===== src/rtl/lc3_decode_stage_if.sv =====
// Decode-stage bus: capture inputs from Fetch/instruction memory and registered decode outputs.
// The illegal_op signal exists only when DECODE_ILLEGAL_TRAP_EN is defined.
interface lc3_decode_stage_if;
    logic        enable_decode;
    logic [15:0] Instr_dout;
    logic [15:0] npc_in;
    logic [15:0] IR;
    logic [15:0] npc_out;
    logic [5:0]  E_Control;
    logic [1:0]  W_Control;
    logic        Mem_Control;
    logic        decode_valid;
`ifdef DECODE_ILLEGAL_TRAP_EN
    logic        illegal_op;
`endif

    modport master (
        output enable_decode, Instr_dout, npc_in,
        input  IR, npc_out, E_Control, W_Control, Mem_Control, decode_valid
`ifdef DECODE_ILLEGAL_TRAP_EN
        , input illegal_op
`endif
    );

    modport slave (
        input  enable_decode, Instr_dout, npc_in,
        output IR, npc_out, E_Control, W_Control, Mem_Control, decode_valid
`ifdef DECODE_ILLEGAL_TRAP_EN
        , output illegal_op
`endif
    );
endinterface


===== src/rtl/lc3_decode_stage.sv =====
// LC3 decode pipeline stage: registers the instruction/next-PC and decodes E/W/Mem control words.
// Optional DECODE_ILLEGAL_TRAP_EN adds illegal_op for opcodes 1000, 1101 and 1111.
module lc3_decode_stage (
    input logic               clock,
    input logic               reset,
    lc3_decode_stage_if.slave dec
);
    localparam int unsigned INSTR_W = 16;
    localparam int unsigned ECTL_W  = 6;
    localparam int unsigned WCTL_W  = 2;

    localparam logic [3:0] OP_BR  = 4'b0000;
    localparam logic [3:0] OP_ADD = 4'b0001;
    localparam logic [3:0] OP_LD  = 4'b0010;
    localparam logic [3:0] OP_ST  = 4'b0011;
    localparam logic [3:0] OP_AND = 4'b0101;
    localparam logic [3:0] OP_LDR = 4'b0110;
    localparam logic [3:0] OP_STR = 4'b0111;
    localparam logic [3:0] OP_NOT = 4'b1001;
    localparam logic [3:0] OP_LDI = 4'b1010;
    localparam logic [3:0] OP_STI = 4'b1011;
    localparam logic [3:0] OP_JMP = 4'b1100;
    localparam logic [3:0] OP_LEA = 4'b1110;

    localparam logic [1:0] W_ALU = 2'b00;
    localparam logic [1:0] W_MEM = 2'b01;
    localparam logic [1:0] W_PC  = 2'b10;

    logic [INSTR_W-1:0] ir_q, npc_q;
    logic [ECTL_W-1:0]  e_ctl_q, e_ctl_d;
    logic [WCTL_W-1:0]  w_ctl_q, w_ctl_d;
    logic               mem_ctl_q, mem_ctl_d;
    logic               valid_q;
    logic [3:0]         opcode;
    logic               imm_n;

    assign opcode = dec.Instr_dout[15:12];
    assign imm_n  = ~dec.Instr_dout[5];

`ifdef DECODE_ILLEGAL_TRAP_EN
    logic ill_q, ill_d;
`endif

    // E_Control = {alu_control, pcselect1, pcselect2, op2select}
    always_comb begin
        e_ctl_d   = '0;
        w_ctl_d   = W_ALU;
        mem_ctl_d = 1'b0;
        case (opcode)
            OP_ADD: e_ctl_d = {2'b00, 2'b00, 1'b0, imm_n};
            OP_AND: e_ctl_d = {2'b01, 2'b00, 1'b0, imm_n};
            OP_NOT: e_ctl_d = {2'b10, 2'b00, 1'b0, 1'b0};
            OP_BR:  e_ctl_d = {2'b00, 2'b01, 1'b1, 1'b0};
            OP_JMP: e_ctl_d = {2'b00, 2'b11, 1'b0, 1'b0};
            OP_LD: begin
                e_ctl_d = {2'b00, 2'b01, 1'b1, 1'b0};
                w_ctl_d = W_MEM;
            end
            OP_LDR: begin
                e_ctl_d = {2'b00, 2'b10, 1'b0, 1'b0};
                w_ctl_d = W_MEM;
            end
            OP_LDI: begin
                e_ctl_d   = {2'b00, 2'b01, 1'b1, 1'b0};
                w_ctl_d   = W_MEM;
                mem_ctl_d = 1'b1;
            end
            OP_LEA: begin
                e_ctl_d = {2'b00, 2'b01, 1'b1, 1'b0};
                w_ctl_d = W_PC;
            end
            OP_ST:  e_ctl_d = {2'b00, 2'b01, 1'b1, 1'b0};
            OP_STR: e_ctl_d = {2'b00, 2'b10, 1'b0, 1'b0};
            OP_STI: begin
                e_ctl_d   = {2'b00, 2'b01, 1'b1, 1'b0};
                mem_ctl_d = 1'b1;
            end
            default: ;
        endcase
`ifdef DECODE_ILLEGAL_TRAP_EN
        ill_d = (opcode == 4'b1000) || (opcode == 4'b1101) || (opcode == 4'b1111);
        if (ill_d) begin
            e_ctl_d   = '0;
            w_ctl_d   = W_ALU;
            mem_ctl_d = 1'b0;
        end
`endif
    end

    // Capture on enable; hold otherwise with decode_valid dropping; reset wins over enable.
    always_ff @(posedge clock) begin
        if (!reset) begin
            ir_q      <= '0;
            npc_q     <= '0;
            e_ctl_q   <= '0;
            w_ctl_q   <= '0;
            mem_ctl_q <= 1'b0;
            valid_q   <= 1'b0;
`ifdef DECODE_ILLEGAL_TRAP_EN
            ill_q     <= 1'b0;
`endif
        end else if (dec.enable_decode) begin
            ir_q      <= dec.Instr_dout;
            npc_q     <= dec.npc_in;
            e_ctl_q   <= e_ctl_d;
            w_ctl_q   <= w_ctl_d;
            mem_ctl_q <= mem_ctl_d;
            valid_q   <= 1'b1;
`ifdef DECODE_ILLEGAL_TRAP_EN
            ill_q     <= ill_d;
`endif
        end else begin
            valid_q   <= 1'b0;
        end
    end

    assign dec.IR           = ir_q;
    assign dec.npc_out      = npc_q;
    assign dec.E_Control    = e_ctl_q;
    assign dec.W_Control    = w_ctl_q;
    assign dec.Mem_Control  = mem_ctl_q;
    assign dec.decode_valid = valid_q;
`ifdef DECODE_ILLEGAL_TRAP_EN
    assign dec.illegal_op   = ill_q;
`endif
endmodule


===== src/flat_wrapper.sv =====
// flat-port wrapper written by rule: the top's interface ports become plain ports
module lc3_decode_stage_flat 
  (clock, reset, dec_enable_decode, dec_Instr_dout, dec_npc_in, dec_IR, dec_npc_out, dec_E_Control, dec_W_Control, dec_Mem_Control, dec_decode_valid);
  lc3_decode_stage_if dec_i ();
  input logic clock;
  input logic reset;
  input wire logic [$bits(dec_i.enable_decode)-1:0] dec_enable_decode;
  input wire logic [$bits(dec_i.Instr_dout)-1:0] dec_Instr_dout;
  input wire logic [$bits(dec_i.npc_in)-1:0] dec_npc_in;
  output wire logic [$bits(dec_i.IR)-1:0] dec_IR;
  output wire logic [$bits(dec_i.npc_out)-1:0] dec_npc_out;
  output wire logic [$bits(dec_i.E_Control)-1:0] dec_E_Control;
  output wire logic [$bits(dec_i.W_Control)-1:0] dec_W_Control;
  output wire logic [$bits(dec_i.Mem_Control)-1:0] dec_Mem_Control;
  output wire logic [$bits(dec_i.decode_valid)-1:0] dec_decode_valid;
  assign dec_i.enable_decode = dec_enable_decode;
  assign dec_i.Instr_dout = dec_Instr_dout;
  assign dec_i.npc_in = dec_npc_in;
  assign dec_IR = dec_i.IR;
  assign dec_npc_out = dec_i.npc_out;
  assign dec_E_Control = dec_i.E_Control;
  assign dec_W_Control = dec_i.W_Control;
  assign dec_Mem_Control = dec_i.Mem_Control;
  assign dec_decode_valid = dec_i.decode_valid;
  lc3_decode_stage u_core (.clock(clock), .reset(reset), .dec(dec_i));
endmodule

===== config.mk =====
export PLATFORM = ihp-sg13g2
export DESIGN_NAME = lc3_decode_stage_flat
export DESIGN_NICKNAME = d
export VERILOG_FILES = /design/src/rtl/lc3_decode_stage_if.sv /design/src/rtl/lc3_decode_stage.sv /design/src/flat_wrapper.sv
export SDC_FILE = /design/constraint.sdc
export NUM_CORES = 1
export LEC_CHECK = 0
export BUFFER_PORTS_ARGS = -buffer_cell sg13g2_buf_2
export CAP_MARGIN = 10
export CORE_ASPECT_RATIO = 1.25
export CORE_MARGIN = 30
export CORE_UTILIZATION = 50
export CTS_BUF_LIST = sg13g2_buf_16
export DETAILED_ROUTE_END_ITERATION = 10
export GPL_ROUTABILITY_DRIVEN = 0
export PLACE_DENSITY = 0.91
export SLEW_MARGIN = 20
export SYNTH_ARGS = -nofsm -noshare
export SYNTH_HDL_FRONTEND = slang
export SYNTH_SLANG_ARGS = --single-unit

===== constraint.sdc =====
create_clock -name clock -period 0.8 [get_ports clock]
set_input_delay 0 -clock clock [delete_from_list [all_inputs] [get_ports clock]]
set_output_delay 0 -clock clock [all_outputs]
set_load 0.1 [all_outputs]

; ---- Word-level counts from Yosys, hierarchy flattened
; Index checks and enable logic that the tools add are counted.
[classes]
n_eq_ne = 11
mux = 4
bitwise = 1
n_reduce_logical = 5
[op_table]
columns = op, n
row1 = case mux 6 bit (6 select lines), 1
row2 = == test 4 bit (second input constant), 5
row3 = == test 4 x 3 -> 1 bit (second input constant), 3
row4 = == test 4 x 2 -> 1 bit (second input constant), 2
row5 = OR reduction 6 bit, 1
row6 = == test 4 x 1 -> 1 bit (second input constant), 1
row7 = logical NOT 4 bit, 1
row8 = case mux 2 bit (2 select lines), 1
row9 = OR reduction 2 bit, 2
row10 = OR reduction 3 bit, 1
row11 = two-way mux 1 bit, 2
row12 = inverter 1 bit, 1
[word_totals]
reg_bits = 42
in_bits = 35
output_inout_bits = 42
elab_cells = 27

; ---- Logic depth before layout (Yosys ltp)
[depth]
ltp_word = 3
mapped_depth = 5
mapped_depth_nobuf = 3

; ---- Worst setup path after synthesis
; OpenSTA, ideal clock, no wires.
[synth_path]
path_type = register to register
start = reg u_core.dec.E_Control[3] (netlist name)
end = reg u_core.e_ctl_q[3], in the netlist u_core.dec.E_Control[3]
setup_time_ns = 0.138
arrival_ns = 0.693
t_required_ns = 0.662
setup_slack_ns = -0.032
path_stages_with_launch = 3
n_path_buf = 0
period_less_slack_ns = 0.832
path_cell_list = dfrbpq_1 nand2_1 a221oi_1
[synth_lines]
columns = item, line_no
row1 = to (signal assigned), lc3_decode_stage.sv:105  ; e_ctl_q <= e_ctl_d;
row2 = to (decl), lc3_decode_stage.sv:30  ; logic [ECTL_W-1:0] e_ctl_q, e_ctl_d;

==> summary.md <==
| Metric | Value |
|---|---|
| Outcome | `finished, final reports clean` |
| Remaining Overflow, GRT | `0` |
| Clock latency on the worst-skew pair | `0.16 ns` |
| Synth cell types | `22` |
| Area delta synth->final | `40.13%` |
| Buf/Inv on CP | `2` |
| Initial antenna violation count | `0` |
| Sequential share of the synthesized area | `59.72%` |
| CTS Buf Count | `9` |
| CTS clk-pin slew, worst paths | `0.02 ns` |
| Setup_tns | `0 ns` |
| Pwr/cell area | `1247 nW/µm²` |
| Die ar. | `20510 µm²` |
| Leak | `153.7 nW` |
| Worst EP required | `0.82 ns` |
| Crit path launch type | `input port` |
| Synth Area per Inst | `17.85 µm²` |
| Most frequent CP cell | `buf_2` |
| Port buffer count | `76` |
| Crit-path max cell delay | `0.13 ns` |
| Worst hold margin | `0.01144 ns` |
| ANT cells | `0` |
| Kind of critical path | `input port to register` |
| DRC violations left | `0` |
| Hold Fails Final Rpt | `0` |
| Commonest non-fill, non-tap cells in the layout | `buf_2, nand2_1, tiehi` |
| Vias in the first global route | `1719` |
| Hold WC Path Type | `input port to register` |
| Slew Limit Fails | `0` |
| RSZ-0062 raised after global routing | `false` |
| Via/cell ratio | `5.117` |
| Final WS setup | `0.2082 ns` |
| Critical Path Slowest Stage Cell | `buf_2` |
| Maximum clock insertion buffer count | `2` |
| Pins over their fanout limit | `0` |
| Crit path arrival time | `0.61 ns` |
| Pre-antenna DRT Iters | `4` |
| Antenna-violating nets left | `0` |
| Row cnt | `24` |
| Setup Skew | `0 ns` |
| Starting density of the core | `51.38%` |
| Overall power | `6.021 mW` |
| Most common cell after layout, fill and taps aside | `buf_2` |
| Pin count of the biggest net entering global routing | `9` |
| Clock root cell | `buf_16` |
| Synth Register Bits | `42` |
| Drt wl/cell | `25.81 µm` |
| Total wire length | `8621 µm` |
| GRT Util Overall | `5.730%` |
| Setup-failing EPs final | `0` |
| CP delay by family, top | `simple AND/OR/NAND/NOR gates` |
| Worst Max-Slew Pin Slew | `0.2277 ns` |
| Fin crit period | `0.5918 ns` |
| DP HPWL | `6949 µm` |
| Via count | `1709` |
| Max Fclk | `1690 MHz` |
| Max Cap Viol | `0` |
| Core area | `6706 µm²` |
| Initial DRC count | `109` |
| Clk sinks | `42` |
| Fraction of layout cells with a size suffix above 1 | `28.44%` |
| Synthesized area | `3446 µm²` |
| Die W | `134.3 µm` |
| Post-Place Worst Slack | `0.09529 ns` |
| DIE HEIGHT | `152.8 µm` |
| CTS tree | `done` |
| Post-CTS setup buffers | `0` |
| Max FO, Critical Path | `7` |
| Worst slew margin | `90.92%` |
| First-pass GRT wire length | `12420 µm` |
| Yosys warnings | `1` |
| Tap Count | `0` |
| H-tree Lvls | `3` |
| CP cell instances | `buf_2, buf_2, nor2b_2, nand3b_1, a21oi_1` |
| Number of gates resized after CTS | `0` |
| Final Cycle Share | `73.97%` |
| Filler cell count in the final layout | `301` |
| CTS Hold Bufs | `1` |
| Nets@finish | `365` |
| Worst IR Drop VDD | `10.95 mV` |
| Cell count after synthesis | `193` |
| # IOs | `77` |
| Endpoint class of the critical path | `register` |
worst min-delay path, cell delays in order:
cell and delay [ns]:
buf_2 0.07, o21ai_1 0.04, a21oi_1 0.03
registers in the layout (all words and copies together), names as in the netlist:
| name | flops |
|---|---|
| u_core.dec.Mem_Control | 1 |
| u_core.dec.npc_out | 16 |
| u_core.dec.E_Control | 6 |
| u_core.dec.decode_valid | 1 |
| u_core.dec.W_Control | 2 |
| u_core.dec.IR | 16 |
metal layers:
metal   GRT usage, %  vias to the layer above  wire length, µm
Metal2         15.52                      770             4840
Metal3         8.022                       40             3517
Metal5             0                        -                0
Metal4        0.1534                        0              264
Metal1             -                      899                -
stage by stage:
| step | cells | cell area [µm²] | utilization, % |
|---|---|---|---|
| 2_1_floorplan | 234 | 3745 | - |
| 3_3_place_gp | 318 | 4371 | 65.18 |
| 3_5_place_dp | 318 | 4371 | 65.18 |
| 4_1_cts | 334 | 4828 | 72.00 |
| 5_1_grt | 334 | 4828 | 72.00 |
| 6_report | 334 | 4828 | 72.00 |
power by group:
part / total [mW] / internal, mW / switching, mW
Combinational: 0.696 / 0.167 / 0.529
Clock: 2.33 / 1.65 / 0.677
Sequential: 2.99 / 2.96 / 0.0304
Total: 6.02 / 4.78 / 1.24
cell families after synthesis:
family / Yosys count / synth area share [%]
buffers and inverters: 17 / 7.688
multiplexers: 1 / 0.5266
AND/OR/NAND/NOR: 87 / 19.85
flip-flops: 42 / 59.72
AO/OA/AOI/OAI: 45 / 12.01
other: 1 / 0.2106
final cells by class:
| type | count | area [µm²] | share of cell area [%] |
|---|---|---|---|
| repair buffers | 99 | 885.4 | 18.34 |
| clock buffers | 9 | 408.2 | 8.455 |
| flip-flops and latches | 42 | 2059 | 42.65 |
| tie cells | 42 | 304.8 | 6.313 |
| inverters | 3 | 21.77 | 0.4510 |
| clock inverters | 6 | 32.66 | 0.6764 |
| multi-input cells | 133 | 1116 | 23.11 |
final timing paths:
kind	start	to	slack, ns	cells past startpoint
max	dec_enable_decode	u_core.dec.E_Control[0]$_SDFFE_PN0P_	0.21	5
min	reset	u_core.dec.E_Control[1]$_SDFFE_PN0P_	0.01	3
max reg2reg	u_core.dec.E_Control[0]$_SDFFE_PN0P_	u_core.dec.E_Control[0]$_SDFFE_PN0P_	0.27	2
min reg2reg	u_core.dec.npc_out[12]$_SDFFE_PN0P_	u_core.dec.npc_out[12]$_SDFFE_PN0P_	0.30	2
Yosys cell counts:
| cell type | count | area [µm²] |
|---|---|---|
| nand2_1 | 71 | 515.3 |
| dfrbpq_1 | 42 | 2058 |
| a21oi_1 | 41 | 372.0 |
| buf_8 | 6 | 141.5 |
| buf_1 | 4 | 29.03 |
| nand3_1 | 4 | 36.29 |
| buf_2 | 3 | 27.22 |
| nor2b_2 | 3 | 38.10 |
| o21ai_1 | 3 | 27.22 |
| inv_1 | 2 | 10.89 |
| nand3b_1 | 2 | 25.40 |
| nor2_1 | 2 | 14.52 |
| a221oi_1 | 1 | 14.52 |
| and2_1 | 1 | 9.072 |
| buf_16 | 1 | 45.36 |
| inv_4 | 1 | 10.89 |
| mux2_1 | 1 | 18.14 |
| nand2_2 | 1 | 10.89 |
| nand2b_2 | 1 | 14.52 |
| nand4_1 | 1 | 10.89 |
| nor2b_1 | 1 | 9.072 |
| tiehi | 1 | 7.258 |
Power figures use the tool's default switching activity.
